--- config.mk ---
export PLATFORM = asap7
export DESIGN_NAME = mp_sub_sequencer
export DESIGN_NICKNAME = d
export VERILOG_FILES = /design/src/rtl/alu_pkg.sv /design/src/rtl/mp_sub_sequencer.sv
export SDC_FILE = /design/constraint.sdc
export NUM_CORES = 1
export LEC_CHECK = 0
export BUFFER_PORTS_ARGS = -buffer_cell BUFx2_ASAP7_75t_R
export CORE_MARGIN = 3
export CORE_UTILIZATION = 59
export CORNER = TC
export DETAILED_ROUTE_END_ITERATION = 7
export PLACE_DENSITY = 0.86
export SKIP_CTS_REPAIR_TIMING = 1
export SYNTH_ARGS = -nofsm -noshare
export SYNTH_HDL_FRONTEND = slang
export SYNTH_SLANG_ARGS = --single-unit
--- constraint.sdc ---
# times in ps, capacitances in fF
create_clock -name clk -period 3890 [get_ports clk]
set_input_delay 0 -clock clk [delete_from_list [all_inputs] [get_ports clk]]
set_output_delay 0 -clock clk [all_outputs]
set_load 0.5 [all_outputs]
--- src/rtl/alu_pkg.sv ---
// rtl/alu_pkg.sv - shared ALU types and constants
package alu_pkg;

  localparam int LIMB_W_DEFAULT = 32;

  typedef enum logic [1:0] {
    S_IDLE  = 2'd0,
    S_ISSUE = 2'd1,
    S_WAIT  = 2'd2,
    S_DONE  = 2'd3
  } seq_state_t;

  function automatic int idx_width(input int words);
    return (words > 1) ? $clog2(words) : 1;
  endfunction

endpackage

--- src/rtl/mp_sub_sequencer.sv ---
// rtl/mp_sub_sequencer.sv - multi-precision subtract sequencer feeding a registered limb subtractor
module mp_sub_sequencer
  import alu_pkg::*;
#(
  parameter int WORDS  = 4,
  parameter int LIMB_W = LIMB_W_DEFAULT
) (
  input  logic                      clk,
  input  logic                      rst,
  input  logic                      in_valid,
  output logic                      in_ready,
  input  logic [WORDS*LIMB_W-1:0]   in_a,
  input  logic [WORDS*LIMB_W-1:0]   in_b,
  output logic                      out_valid,
  input  logic                      out_ready,
  output logic [WORDS*LIMB_W-1:0]   out_diff,
  output logic                      out_borrow,
  output logic                      out_zero,
  output logic [LIMB_W-1:0]         sub_a,
  output logic [LIMB_W-1:0]         sub_b,
  output logic                      sub_borrow_in,
  input  logic [LIMB_W-1:0]         sub_difference,
  input  logic                      sub_borrow_out
);

  localparam int IDX_W = idx_width(WORDS);
  localparam int TOT_W = WORDS * LIMB_W;
  localparam logic [IDX_W-1:0] LAST_IDX = IDX_W'(WORDS - 1);

  seq_state_t        r_state, w_state_nxt;
  logic [IDX_W-1:0]  r_idx, w_idx_nxt;
  logic [TOT_W-1:0]  r_a, r_b, r_diff, w_diff_wr;
  logic [LIMB_W-1:0] r_sub_a, r_sub_b;
  logic              r_sub_bin, r_borrow, r_zero, r_valid;
  logic              w_last;

  assign w_last    = (r_idx == LAST_IDX);
  assign w_idx_nxt = r_idx + IDX_W'(1);

  // Result with the incoming limb merged in, so the zero flag sees the final limb too.
  always_comb begin
    w_diff_wr = r_diff;
    w_diff_wr[r_idx*LIMB_W +: LIMB_W] = sub_difference;
  end

  always_ff @(posedge clk or posedge rst) begin
    if (rst) r_state <= S_IDLE;
    else     r_state <= w_state_nxt;
  end

  always_comb begin
    w_state_nxt = r_state;
    case (r_state)
      S_IDLE:  if (in_valid)  w_state_nxt = S_ISSUE;
      S_ISSUE:                w_state_nxt = S_WAIT;
      S_WAIT:                 w_state_nxt = w_last ? S_DONE : S_ISSUE;
      S_DONE:  if (out_ready) w_state_nxt = S_IDLE;
      default:                w_state_nxt = S_IDLE;
    endcase
  end

  always_ff @(posedge clk or posedge rst) begin
    if (rst) begin
      r_idx     <= '0;
      r_a       <= '0;
      r_b       <= '0;
      r_diff    <= '0;
      r_sub_a   <= '0;
      r_sub_b   <= '0;
      r_sub_bin <= 1'b0;
      r_borrow  <= 1'b0;
      r_zero    <= 1'b1;
      r_valid   <= 1'b0;
    end else begin
      case (r_state)
        S_IDLE: if (in_valid) begin
          r_a       <= in_a;
          r_b       <= in_b;
          r_idx     <= '0;
          r_sub_a   <= in_a[LIMB_W-1:0];
          r_sub_b   <= in_b[LIMB_W-1:0];
          r_sub_bin <= 1'b0;
        end
        S_WAIT: begin
          r_diff   <= w_diff_wr;
          r_borrow <= sub_borrow_out;
          if (w_last) begin
            r_valid <= 1'b1;
            r_zero  <= (w_diff_wr == '0);
          end else begin
            r_idx     <= w_idx_nxt;
            r_sub_a   <= r_a[w_idx_nxt*LIMB_W +: LIMB_W];
            r_sub_b   <= r_b[w_idx_nxt*LIMB_W +: LIMB_W];
            r_sub_bin <= sub_borrow_out;
          end
        end
        S_DONE: if (out_ready) r_valid <= 1'b0;
        default: ;
      endcase
    end
  end

  assign in_ready      = (r_state == S_IDLE);
  assign out_valid     = r_valid;
  assign out_diff      = r_diff;
  assign out_borrow    = r_borrow;
  assign out_zero      = r_zero;
  assign sub_a         = r_sub_a;
  assign sub_b         = r_sub_b;
  assign sub_borrow_in = r_sub_bin;

endmodule
==> results of run 1 <==
-- final cells by class --
class	count	share of cell area
sequential	456	0.3844
multi-input combinational	1410	0.3020
tap	174	0.01128
tie	456	0.04435
inverter	359	0.03511
clock inverter	7	0.002010
clock buffer	41	0.02247
timing repair buffer	1197	0.1984
-- through the flow --
stage	worst slack (ps)	total power [mW]
after floorplan	2162	0.5989
after global placement	3245	0.6625
after detailed placement	3245	0.6687
after CTS	3231	0.7720
after global routing	3232	0.8616
final	3149	0.8420
-- report_power, final --
part / internal, mW / leakage [nW] / switching [mW] / total, mW
sequential: 0.242 / 83.5 / 0.0606 / 0.303
combinational: 0.236 / 209 / 0.197 / 0.434
clock: 0.0548 / 16.4 / 0.0508 / 0.106
total: 0.533 / 308 / 0.309 / 0.842
-- layer usage --
metal | GRT usage | wire, µm | vias to the layer above
M7 | 0 | 8 | -
M6 | 0 | 6 | 4
M5 | 0.05420 | 776 | 18
M4 | 0.06543 | 2187 | 524
M3 | 0.2227 | 5494 | 3694
M2 | 0.2531 | 2828 | 15939
M1 | - | - | 10412
-- worst max-delay path, delay by kind of cell, from the launching register on --
kind | cells | cell delay (ps)
DFF | 1 | 104
AOI/OAI and AO/OA | 1 | 78
and+or+nand+nor | 1 | 35
buffers and inverters | 4 | 285
-- worst max-delay path by stage --
stage / startpoint / end / slack (ps) / depth (start not counted)
final: r_state[0]$_DFFE_PP0P_ / r_a[40]$_DFFE_PP0P_ / 3149 / 6
after global routing: r_state[0]$_DFFE_PP0P_ / r_a[91]$_DFFE_PP0P_ / 3232 / 6
after CTS: r_idx[0]$_DFFE_PP0P_ / sub_b[13]$_DFFE_PP0P_ / 3231 / 6
after detailed placement: r_idx[0]$_DFFE_PP0P_ / sub_b[7]$_DFFE_PP0P_ / 3245 / 6
after global placement: r_idx[0]$_DFFE_PP0P_ / sub_b[10]$_DFFE_PP0P_ / 3245 / 6
after floorplan: rst / out_zero$_DFFE_PP1P_ / 2162 / 1
-- sequential cells by signal, indices dropped and copies added (netlist names) --
signal and cells:
out_zero 1, sub_borrow_in 1, out_borrow 1, sub_b 32, out_diff 128, r_state 2
sub_a 32, r_b 128, r_a 128, r_idx 2, out_valid 1
-- logic make-up after synthesis --
family | Yosys count | share of synthesized area
AO/OA/AOI/OAI | 708 | 0.2166
AND/OR/NAND/NOR | 702 | 0.1854
buffers and inverters | 533 | 0.08634
flip-flops | 456 | 0.5116
other | 1 | 0.0001294
-- synth_stat cells, drive strengths merged --
library cell / instances
AND4: 21
AND5: 14
BUF: 174
DFFASRHQN: 456
NOR3: 1
AND2: 25
AOI221: 1
AO21: 212
AO31: 1
OA211: 199
OA22: 5
AOI211: 1
OR3: 74
OA21: 264
AO32: 16
NAND3: 1
OAI22: 1
OR2: 2
AND3: 22
TIEHI: 1
NOR2: 134
OAI21: 4
OR5: 5
AO22: 1
INV: 359
NAND2: 395
OR4: 8
OA222: 3
-- cells in the final DEF (no fill, tap or decap), types with 2 or more instances in the layout --
cell type,netlist,routed
OA22x2,5,5
OAI21x1,4,4
BUFx16f,0,24
OR4x1,8,8
INVx2,3,3
DFFASRHQNx1,456,456
OR2x2,2,2
BUFx10,0,6
TIEHIx1,1,456
AO21x1,212,212
OA21x2,264,264
AO32x1,16,16
OR5x1,5,5
OR3x1,74,74
INVx4,0,5
OA211x2,199,199
NAND2x1,394,394
NOR2x1,134,134
BUFx8,0,6
OA222x2,3,3
AND3x1,22,22
BUFx24,0,3
AND2x2,24,24
BUFx2,151,1179
INVx1,356,355
AND4x1,21,21
BUFx3,18,14
INVx3,0,2
AND5x1,14,14
BUFx6f,4,6
==> metrics, run 1 <==
outcome complete, but fails checks; failing checks hold timing, slew limit; # H-tree levels 1; Post-Place Cells approximately 3,400; worst-margin pin slew 588.8 ps; CTS tree done; Area growth syn-to-layout 33.09%; Setup CP Type flop to flop; Leakage ~300 nW; Yosys reg bits approximately 460; DIE AREA 895.9 µm²; PwrDens between 1500 and 2000 nW/µm²; vias 30,591; GRT Total Usage 0.1201; first-pass iteration count of the detailed router 5; minimum clock period about 740 ps; DRC 0; CP Max Fanout between 150 and 200; Finished Layout Cells ~4,100; crit end category flop; port bufs slightly below 500; Pins Over Slew Limit between 150 and 200; routed len/inst about 2.8 µm; GP Congestion approximately 0.63; fmax around 1300 MHz; Post-DP Area just under 400 µm²; area of the mapped netlist ~340 µm²; Reg-to-Reg Start r_state[0]$_DFFE_PP0P_; CTS root buf BUFx8; 1st-iter DRT viols roughly 1,100; TritonCTS Sinks 456; clock latency on the worst-skew pair about 110 ps; initial core utilization 0.6027; Die H about 30 µm; Syn. warnings 1; Num CTS Buffers 26; largest net degree at the start of global routing 189; CP Launch Type flop; register area 172.9 µm²; Mapped Avg Cell Area around 0.14 µm²; R2R Setup Slk about 3100 ps; Mapped Cells around 2,400; min-delay src in_b[30]; HP Class primary input to flop; Fill cells between 1,500 and 2,000; worst-path cell chain NAND3x1 -> BUFx3 -> BUFx6f -> BUFx10 -> OA21x2 -> BUFx2; post-synth cell types 34; Setup TNS Final 0 ps; core area approximately 560 µm²; post-route cell area between 400 and 500 µm²; Worst Skew 14.59 ps; Clock transition at path regs roughly 19 ps; worst vdd ir 0.8067 mV; Final nets 4,199; first-pass GRT wire length roughly 14,000 µm; vias in the first global route roughly 22,000; final hold slack -77.05 ps; most area-hungry cell type in the Yosys netlist DFFASRHQNx1; maxcap violations 0; # rows 87; die width 29.93 µm; Synth area leaders DFFASRHQNx1 51%, NAND2x1 10%, OA21x2 8.0%; fin crit share 0.1906; crit path DAT 822 ps; hold worst-path end r_b[30]$_DFFE_PP0P_; WL final roughly 11,000 µm; utilization after layout 0.8022; via/cell ratio between 7 and 8; area occupied by multi-input gates 135.8 µm²; slowest cell on the critical path DFFASRHQNx1; num ports 490; Yosys top cell area share 0.5116; CP max stage delay between 100 and 150 ps; DP Wirelength about 7000 µm; hold path depth 2; Max Root-Sink Buffers 3; max_slew headroom -0.8399; unrepaired setup endpoints after global routing no; Final Hold Fails around 530; sequential share of the synthesized area 0.5116; Worst EP required ~4000 ps; Antenna Cells 0; Congestion Overflow GR 0; final setup fails 0; ratio of cells with drive above 1 in the final layout 0.4455; worst r2r path cells 6; r2r endpoint r_a[40]$_DFFE_PP0P_; Detail Route Antenna Nets 0
Power figures use the tool's default switching activity.
==> inputs of run 2 (changes only) <==
ABC_AREA = 1   (was default)
CORE_UTILIZATION = 57   (was 59)
PLACE_DENSITY = 0.83   (was 0.86)
clock period = 760 ps   (was 3890 ps; I/O delays follow)
==> metrics, run 2 <==
first-pass GRT wire length 14,010 µm (was 13,670 µm); Die H 30.59 µm (was 29.93 µm); M3 wire length 5508 µm (was 5494 µm); vias in the first global route 22,714 (was 22,479); Num CTS Buffers 25 (was 26); M4 wire length 2153 µm (was 2187 µm); Leakage 298.4 nW (was 308.5 nW); GRT Total Usage 0.1197 (was 0.1201); max_slew headroom -0.009861 (was -0.8399); Congestion Overflow GR 0 (unchanged); via/cell ratio 7.399 (was 7.461); ratio of cells with drive above 1 in the final layout 0.3728 (was 0.4455); vias 29,856 (was 30,591); final hold slack -74.83 ps (was -77.05 ps); die width 30.59 µm (was 29.93 µm); Yosys reg bits 456 (unchanged); Fill cells 2,411 (was 1,996); GP Congestion 0.6111 (was 0.6308); min-delay src in_b[36] (was in_b[30]); dominant cell by count in the synthesized netlist DFFASRHQNx1 (unchanged); initial core utilization 0.5783 (was 0.6027); worst-path cell chain INVx4 -> NAND2x2 -> BUFx3 -> OAI22x1 -> OR3x1 -> AO22x2 (was NAND3x1 -> BUFx3 -> BUFx6f -> BUFx10 -> OA21x2 -> BUFx2); Synth Flop Type DFFASRHQNx1 (unchanged); asr flop ratio synth 1.000 (unchanged); CTS root buf BUFx8 (unchanged); most area-hungry cell type in the Yosys netlist DFFASRHQNx1 (unchanged); core area 595.7 µm² (was 560.7 µm²); fin crit share 0.7565 (was 0.1906); TritonCTS Sinks 456 (unchanged); Detail Route Antenna Nets 0 (unchanged); HP Class primary input to flop (unchanged); largest net degree at the start of global routing 161 (was 189); WL final 11,370 µm (was 11,300 µm); Mapped Cells 2,333 (was 2,400); # rows 90 (was 87); DIE AREA 935.4 µm² (was 895.9 µm²); Mapped Avg Cell Area 0.1477 µm² (was 0.1408 µm²); Setup TNS Final 0 ps (unchanged); Syn. warnings 1 (unchanged); Final nets 4,131 (was 4,199); port bufs 489 (unchanged); Yosys top cell area share 0.5017 (was 0.5116); sequential share of the synthesized area 0.5017 (was 0.5116); minimum clock period 575.0 ps (was 741.4 ps); hold path depth 2 (unchanged); post-synth cell types 31 (was 34); num ports 490 (unchanged); Max Root-Sink Buffers 3 (unchanged); CTS tree done (unchanged); clock latency on the worst-skew pair 102 ps (was 105 ps); DP Wirelength 7191 µm (was 6835 µm); Pins Over Slew Limit 25 (was 169); maxcap violations 0 (unchanged); Clock transition at path regs 19 ps (about the same); area of the mapped netlist 344.5 µm² (was 337.9 µm²); WL M2 2952 µm (was 2828 µm); R2R Setup Slk 185 ps (was 3149 ps); Final Hold Fails 495 (was 533); fmax 1739 MHz (was 1349 MHz); outcome complete, but fails checks (unchanged); worst vdd ir 4.302 mV (was 0.8067 mV); Synth area leaders DFFASRHQNx1 50%, NOR2x1 10%, AO21x1 9.6% (was DFFASRHQNx1 51%, NAND2x1 10%, OA21x2 8.0%); most frequent cells in the layout 1,166 x BUFx2, 456 x DFFASRHQNx1, 456 x TIEHIx1 (was 1,179 x BUFx2, 456 x DFFASRHQNx1, 456 x TIEHIx1); crit path DAT 664 ps (was 822 ps); Worst Skew 10.74 ps (was 14.59 ps); Pwr Total 4.246 mW (was 0.8420 mW); hold worst-path end r_b[36]$_DFFE_PP0P_ (was r_b[30]$_DFFE_PP0P_); worst r2r path cells 6 (unchanged); unrepaired setup endpoints after global routing no (unchanged); PwrDens 9348 nW/µm² (was 1872 nW/µm²); Worst EP required 849 ps (was 3971 ps); Setup CP Type flop to flop (unchanged); CP max stage delay 157 ps (was 104 ps); Reg-to-Reg Start r_idx[1]$_DFFE_PP0P_ (was r_state[0]$_DFFE_PP0P_); slowest cell on the critical path DFFASRHQNx1 (unchanged); CP Launch Type flop (unchanged); Commonest cells post-synth 456 x DFFASRHQNx1, 401 x NOR2x1, 379 x AO21x1 (was 456 x DFFASRHQNx1, 394 x NAND2x1, 356 x INVx1); crit end category flop (unchanged); 1st-iter DRT viols 867 (was 1,076); Antenna Cells 0 (unchanged); r2r endpoint sub_a[11]$_DFFE_PP0P_ (was r_a[40]$_DFFE_PP0P_); final setup fails 0 (unchanged); worst-margin pin slew 323.2 ps (was 588.8 ps); first-pass iteration count of the detailed router 6 (was 5); # H-tree levels 1 (unchanged); leading cell type in the layout, fill and taps excluded BUFx2 (unchanged); failing checks hold timing, slew limit (unchanged); routed len/inst 2.817 µm (was 2.757 µm); DRC 0 (unchanged); CP Max Fanout 35 (was 188); Area growth syn-to-layout 31.82% (was 33.09%)
[run 2: cell types whose count changed after synthesis, moves of 60 or more]
cell     change
AO21x1     +167
AO22x2      +60
INVx1      -117
NAND2x1    -259
NOR2x1     +267
OA211x2    -199
OA21x2     -196
OAI21x1    +104
OAI22x1    +127
[run 2: how the worst max path moves through the flow]
stage | depth (start not counted) | slack (ps) | startpoint | endpoint
finish | 6 | 185 | r_idx[1]$_DFFE_PP0P_ | sub_a[11]$_DFFE_PP0P_
detailed placement | 6 | 208 | r_idx[1]$_DFFE_PP0P_ | sub_a[11]$_DFFE_PP0P_
global route | 6 | 174 | r_idx[1]$_DFFE_PP0P_ | sub_a[11]$_DFFE_PP0P_
floorplan | 1 | 179 | rst | out_zero$_DFFE_PP1P_
CTS | 6 | 201 | r_idx[1]$_DFFE_PP0P_ | sub_a[4]$_DFFE_PP0P_
global placement | 6 | 217 | r_idx[1]$_DFFE_PP0P_ | sub_a[10]$_DFFE_PP0P_
[run 2: cells by family after synthesis]
logic type | after synthesis | synth area share
simple gates | 693 | 0.1816
other cells | 1 | 0.0001270
compound gates | 771 | 0.2422
buf+inv | 412 | 0.07435
flops | 456 | 0.5017
[run 2: report_power, final]
part           leakage [nW]  internal [mW]  total (mW)  switching [mW]
sequential             77.2           1.18        1.47           0.291
combinational           206           1.09        2.26            1.17
clock                  15.1          0.260       0.513           0.253
[run 2: final cells by class]
type,count,area (µm²),area share
Timing Repair Buffer,1192,89.16,0.1963
Inverter,243,10.95,0.02411
Sequential cell,456,172.9,0.3806
Tap cell,180,5.249,0.01156
Tie cell,456,19.95,0.04392
Clock buffer,36,9.317,0.02051
Multi-Input combinational cell,1464,146.0,0.3215
Clock inverter,8,0.6707,0.001477
[run 2: through the flow]
| step | cell area, µm² | hold WS (ps) | setup slack, ps | utilization | instances |
|---|---|---|---|---|---|
| 2_1_floorplan | 364.5 | 7.899 | 179.2 | - | 2788 |
| 6_report | 454.2 | -74.83 | 185.0 | 0.7624 | 4035 |
| 3_5_place_dp | 393.6 | 24.87 | 208.0 | 0.6606 | 3313 |
| 5_1_grt | 454.2 | -78.31 | 173.9 | 0.7624 | 4035 |
| 4_1_cts | 403.5 | -87.76 | 200.6 | 0.6774 | 3357 |
| 3_3_place_gp | 393.6 | 24.61 | 216.6 | 0.6606 | 3313 |
[run 2: worst max-delay path, delay by kind of cell (launching register included)]
kind	cells	cell delay (ps)
buf+inv	2	165
flops	1	157
compound gates	2	54
simple gates	2	165
[run 2: metal layers]
layer | part of all wire | global-route usage | vias to the layer above
M2 | 0.26 | 0.2523 | 15758
M1 | - | - | 10232
M3 | 0.48 | 0.2247 | 3386
M6 | 0.00079 | 0 | 0
M4 | 0.19 | 0.06413 | 468
M7 | 0 | 0 | -
M5 | 0.065 | 0.05174 | 12
==> inputs of run 3 (changes only) <==
CORE_UTILIZATION = 52   (was 57)
PLACE_DENSITY = 0.8   (was 0.83)
clock period = 500 ps   (was 760 ps; I/O delays follow)
==> metrics, run 3 (same netlist as run 2, synthesis figures left out) <==
outcome complete, but fails checks (unchanged); failing checks hold timing, slew limit (unchanged); core area 652.4 µm² (was 595.7 µm²); Fill cells 2,700 (was 2,411); # H-tree levels 1 (unchanged); routed len/inst 2.761 µm (was 2.817 µm); final hold slack -80.62 ps (was -74.83 ps); CTS tree done (unchanged); Congestion Overflow GR 0 (unchanged); Max Root-Sink Buffers 3 (unchanged); initial core utilization 0.5281 (was 0.5783); crit path DAT 517 ps (was 664 ps); port bufs 489 (unchanged); unrepaired setup endpoints after global routing no (unchanged); DIE AREA 1007 µm² (was 935.4 µm²); via/cell ratio 7.289 (was 7.399); CTS root buf BUFx8 (unchanged); DRC 0 (unchanged); vias 30,032 (was 29,856); worst vdd ir 5.871 mV (was 4.302 mV); DP Wirelength 7334 µm (was 7191 µm); first-pass GRT wire length 14,330 µm (was 14,010 µm); slowest cell on the critical path DFFASRHQNx1 (unchanged); WL final 11,380 µm (was 11,370 µm); Setup CP Type flop to flop (unchanged); Setup TNS Final 0 ps (unchanged); M4 wire length 2147 µm (was 2153 µm); final setup fails 0 (unchanged); GP Congestion 0.6040 (was 0.6111); Pins Over Slew Limit 71 (was 25); Worst EP required 591 ps (was 849 ps); Antenna Cells 0 (unchanged); Finished Layout Cells 4,120 (was 4,035); Die H 31.74 µm (was 30.59 µm); M3 wire length 5406 µm (was 5508 µm); minimum clock period 425.8 ps (was 575.0 ps); Leakage 302.5 nW (was 298.4 nW); vias in the first global route 22,907 (was 22,714); PwrDens 14,140 nW/µm² (was 9348 nW/µm²); die width 31.74 µm (was 30.59 µm); Post-Place Cells 3,384 (was 3,313); TritonCTS Sinks 456 (unchanged); Num CTS Buffers 26 (was 25); crit end category flop (unchanged); fmax 2349 MHz (was 1739 MHz); CP Launch Type flop (unchanged); Detail Route Antenna Nets 0 (unchanged); worst-path cell chain AND3x1 -> BUFx6f -> BUFx6f -> NOR2x1 -> AO21x1 -> BUFx2 (was INVx4 -> NAND2x2 -> BUFx3 -> OAI22x1 -> OR3x1 -> AO22x2); fin crit share 0.8515 (was 0.7565); Final Hold Fails 454 (was 495); 1st-iter DRT viols 944 (was 867); CP max stage delay 70 ps (was 157 ps); GRT Total Usage 0.1136 (was 0.1197); maxcap violations 0 (unchanged); max_slew headroom -0.1590 (was -0.009861); most frequent cells in the layout 1,181 x BUFx2, 456 x DFFASRHQNx1, 456 x TIEHIx1 (was 1,166 x BUFx2, 456 x DFFASRHQNx1, 456 x TIEHIx1); Clock transition at path regs 19 ps (about the same); # rows 94 (was 90); first-pass iteration count of the detailed router 4 (was 6); num ports 490 (unchanged); Final nets 4,161 (was 4,131); WL M2 3076 µm (was 2952 µm); worst-margin pin slew 370.9 ps (was 323.2 ps); ratio of cells with drive above 1 in the final layout 0.3774 (was 0.3728); clock latency on the worst-skew pair 104 ps (was 102 ps); crit-path most repeated cell BUFx6f; largest net degree at the start of global routing 186 (was 161); Worst Skew 13.07 ps (was 10.74 ps); CP Max Fanout 110 (was 35); Area growth syn-to-layout 33.34% (was 31.82%); leading cell type in the layout, fill and taps excluded BUFx2 (unchanged); HP Class primary input to flop (unchanged)
==> run 3: cell count changes in the layout (fill, tap and decap cells not counted) <==
| cell | change |
|---|---|
| BUFx3 | +6 |
| INVx4 | -4 |
| BUFx2 | +15 |
| BUFx16f | +2 |
| INVx13 | +1 |
| INVx3 | -1 |
| INVx5 | +1 |
| CKINVDCx11 | +1 |
| CKINVDCx5p33 | +1 |
| BUFx24 | -1 |
| BUFx6f | +8 |
==> run 3: worst paths after layout <==
kind / start / end / slack [ps] / cells past startpoint
worst max-delay path: r_state[1]$_DFFE_PP0P_ / r_b[94]$_DFFE_PP0P_ / 74 / 6
worst min-delay path: in_a[28] / r_a[28]$_DFFE_PP0P_ / -81 / 2
worst max register to register: r_state[1]$_DFFE_PP0P_ / r_b[94]$_DFFE_PP0P_ / 74 / 6
worst min register to register: sub_a[18]$_DFFE_PP0P_ / sub_a[18]$_DFFE_PP0P_ / 71 / 2
max in group asynchronous: rst / r_a[32]$_DFFE_PP0P_ / 311 / 8
min in group asynchronous: rst / out_diff[14]$_DFFE_PP0P_ / 8 / 7
==> run 3: where the power goes <==
group	internal [mW]	total [mW]	switching (mW)
sequential	1.79	2.21	0.420
combinational	1.67	3.48	1.81
clock	0.407	0.803	0.396
total	3.87	6.50	2.62
==> run 3: through the flow <==
step,instance area [µm²],total power [mW],utilization,setup WS (ps)
after floorplan,364.5,4.648,-,61.86
after global placement,397.1,5.162,0.6087,102.8
after detailed placement,397.1,5.215,0.6087,94.72
after CTS,407.9,6.002,0.6252,90.99
after global routing,459.4,6.679,0.7042,75.33
final,459.4,6.498,0.7042,74.23
==> run 3: final cells by class <==
type	instances	area, µm²	share of cell area
well taps	236	6.882	0.01498
inverters	243	10.98	0.02390
clock buffers	37	9.506	0.02069
tie cells	456	19.95	0.04342
clock inverters	7	1.239	0.002698
repair buffers	1221	91.96	0.2002
flip-flops and latches	456	172.9	0.3763
multi-input cells	1464	146.0	0.3179
==> run 3: worst max-delay path, delay by kind of cell (launching register included) <==
family / cells / cell delay, ps
DFF: 1 / 70
buffers and inverters: 3 / 98
and+or+nand+nor: 2 / 99
AOI/OAI and AO/OA: 1 / 33
==> run 3: layer usage <==
layer,share of wire,global-route usage
M7,0,0
M6,0.0011,0.001867
M5,0.064,0.04791
M4,0.19,0.06370
M3,0.48,0.2102
M2,0.27,0.2403
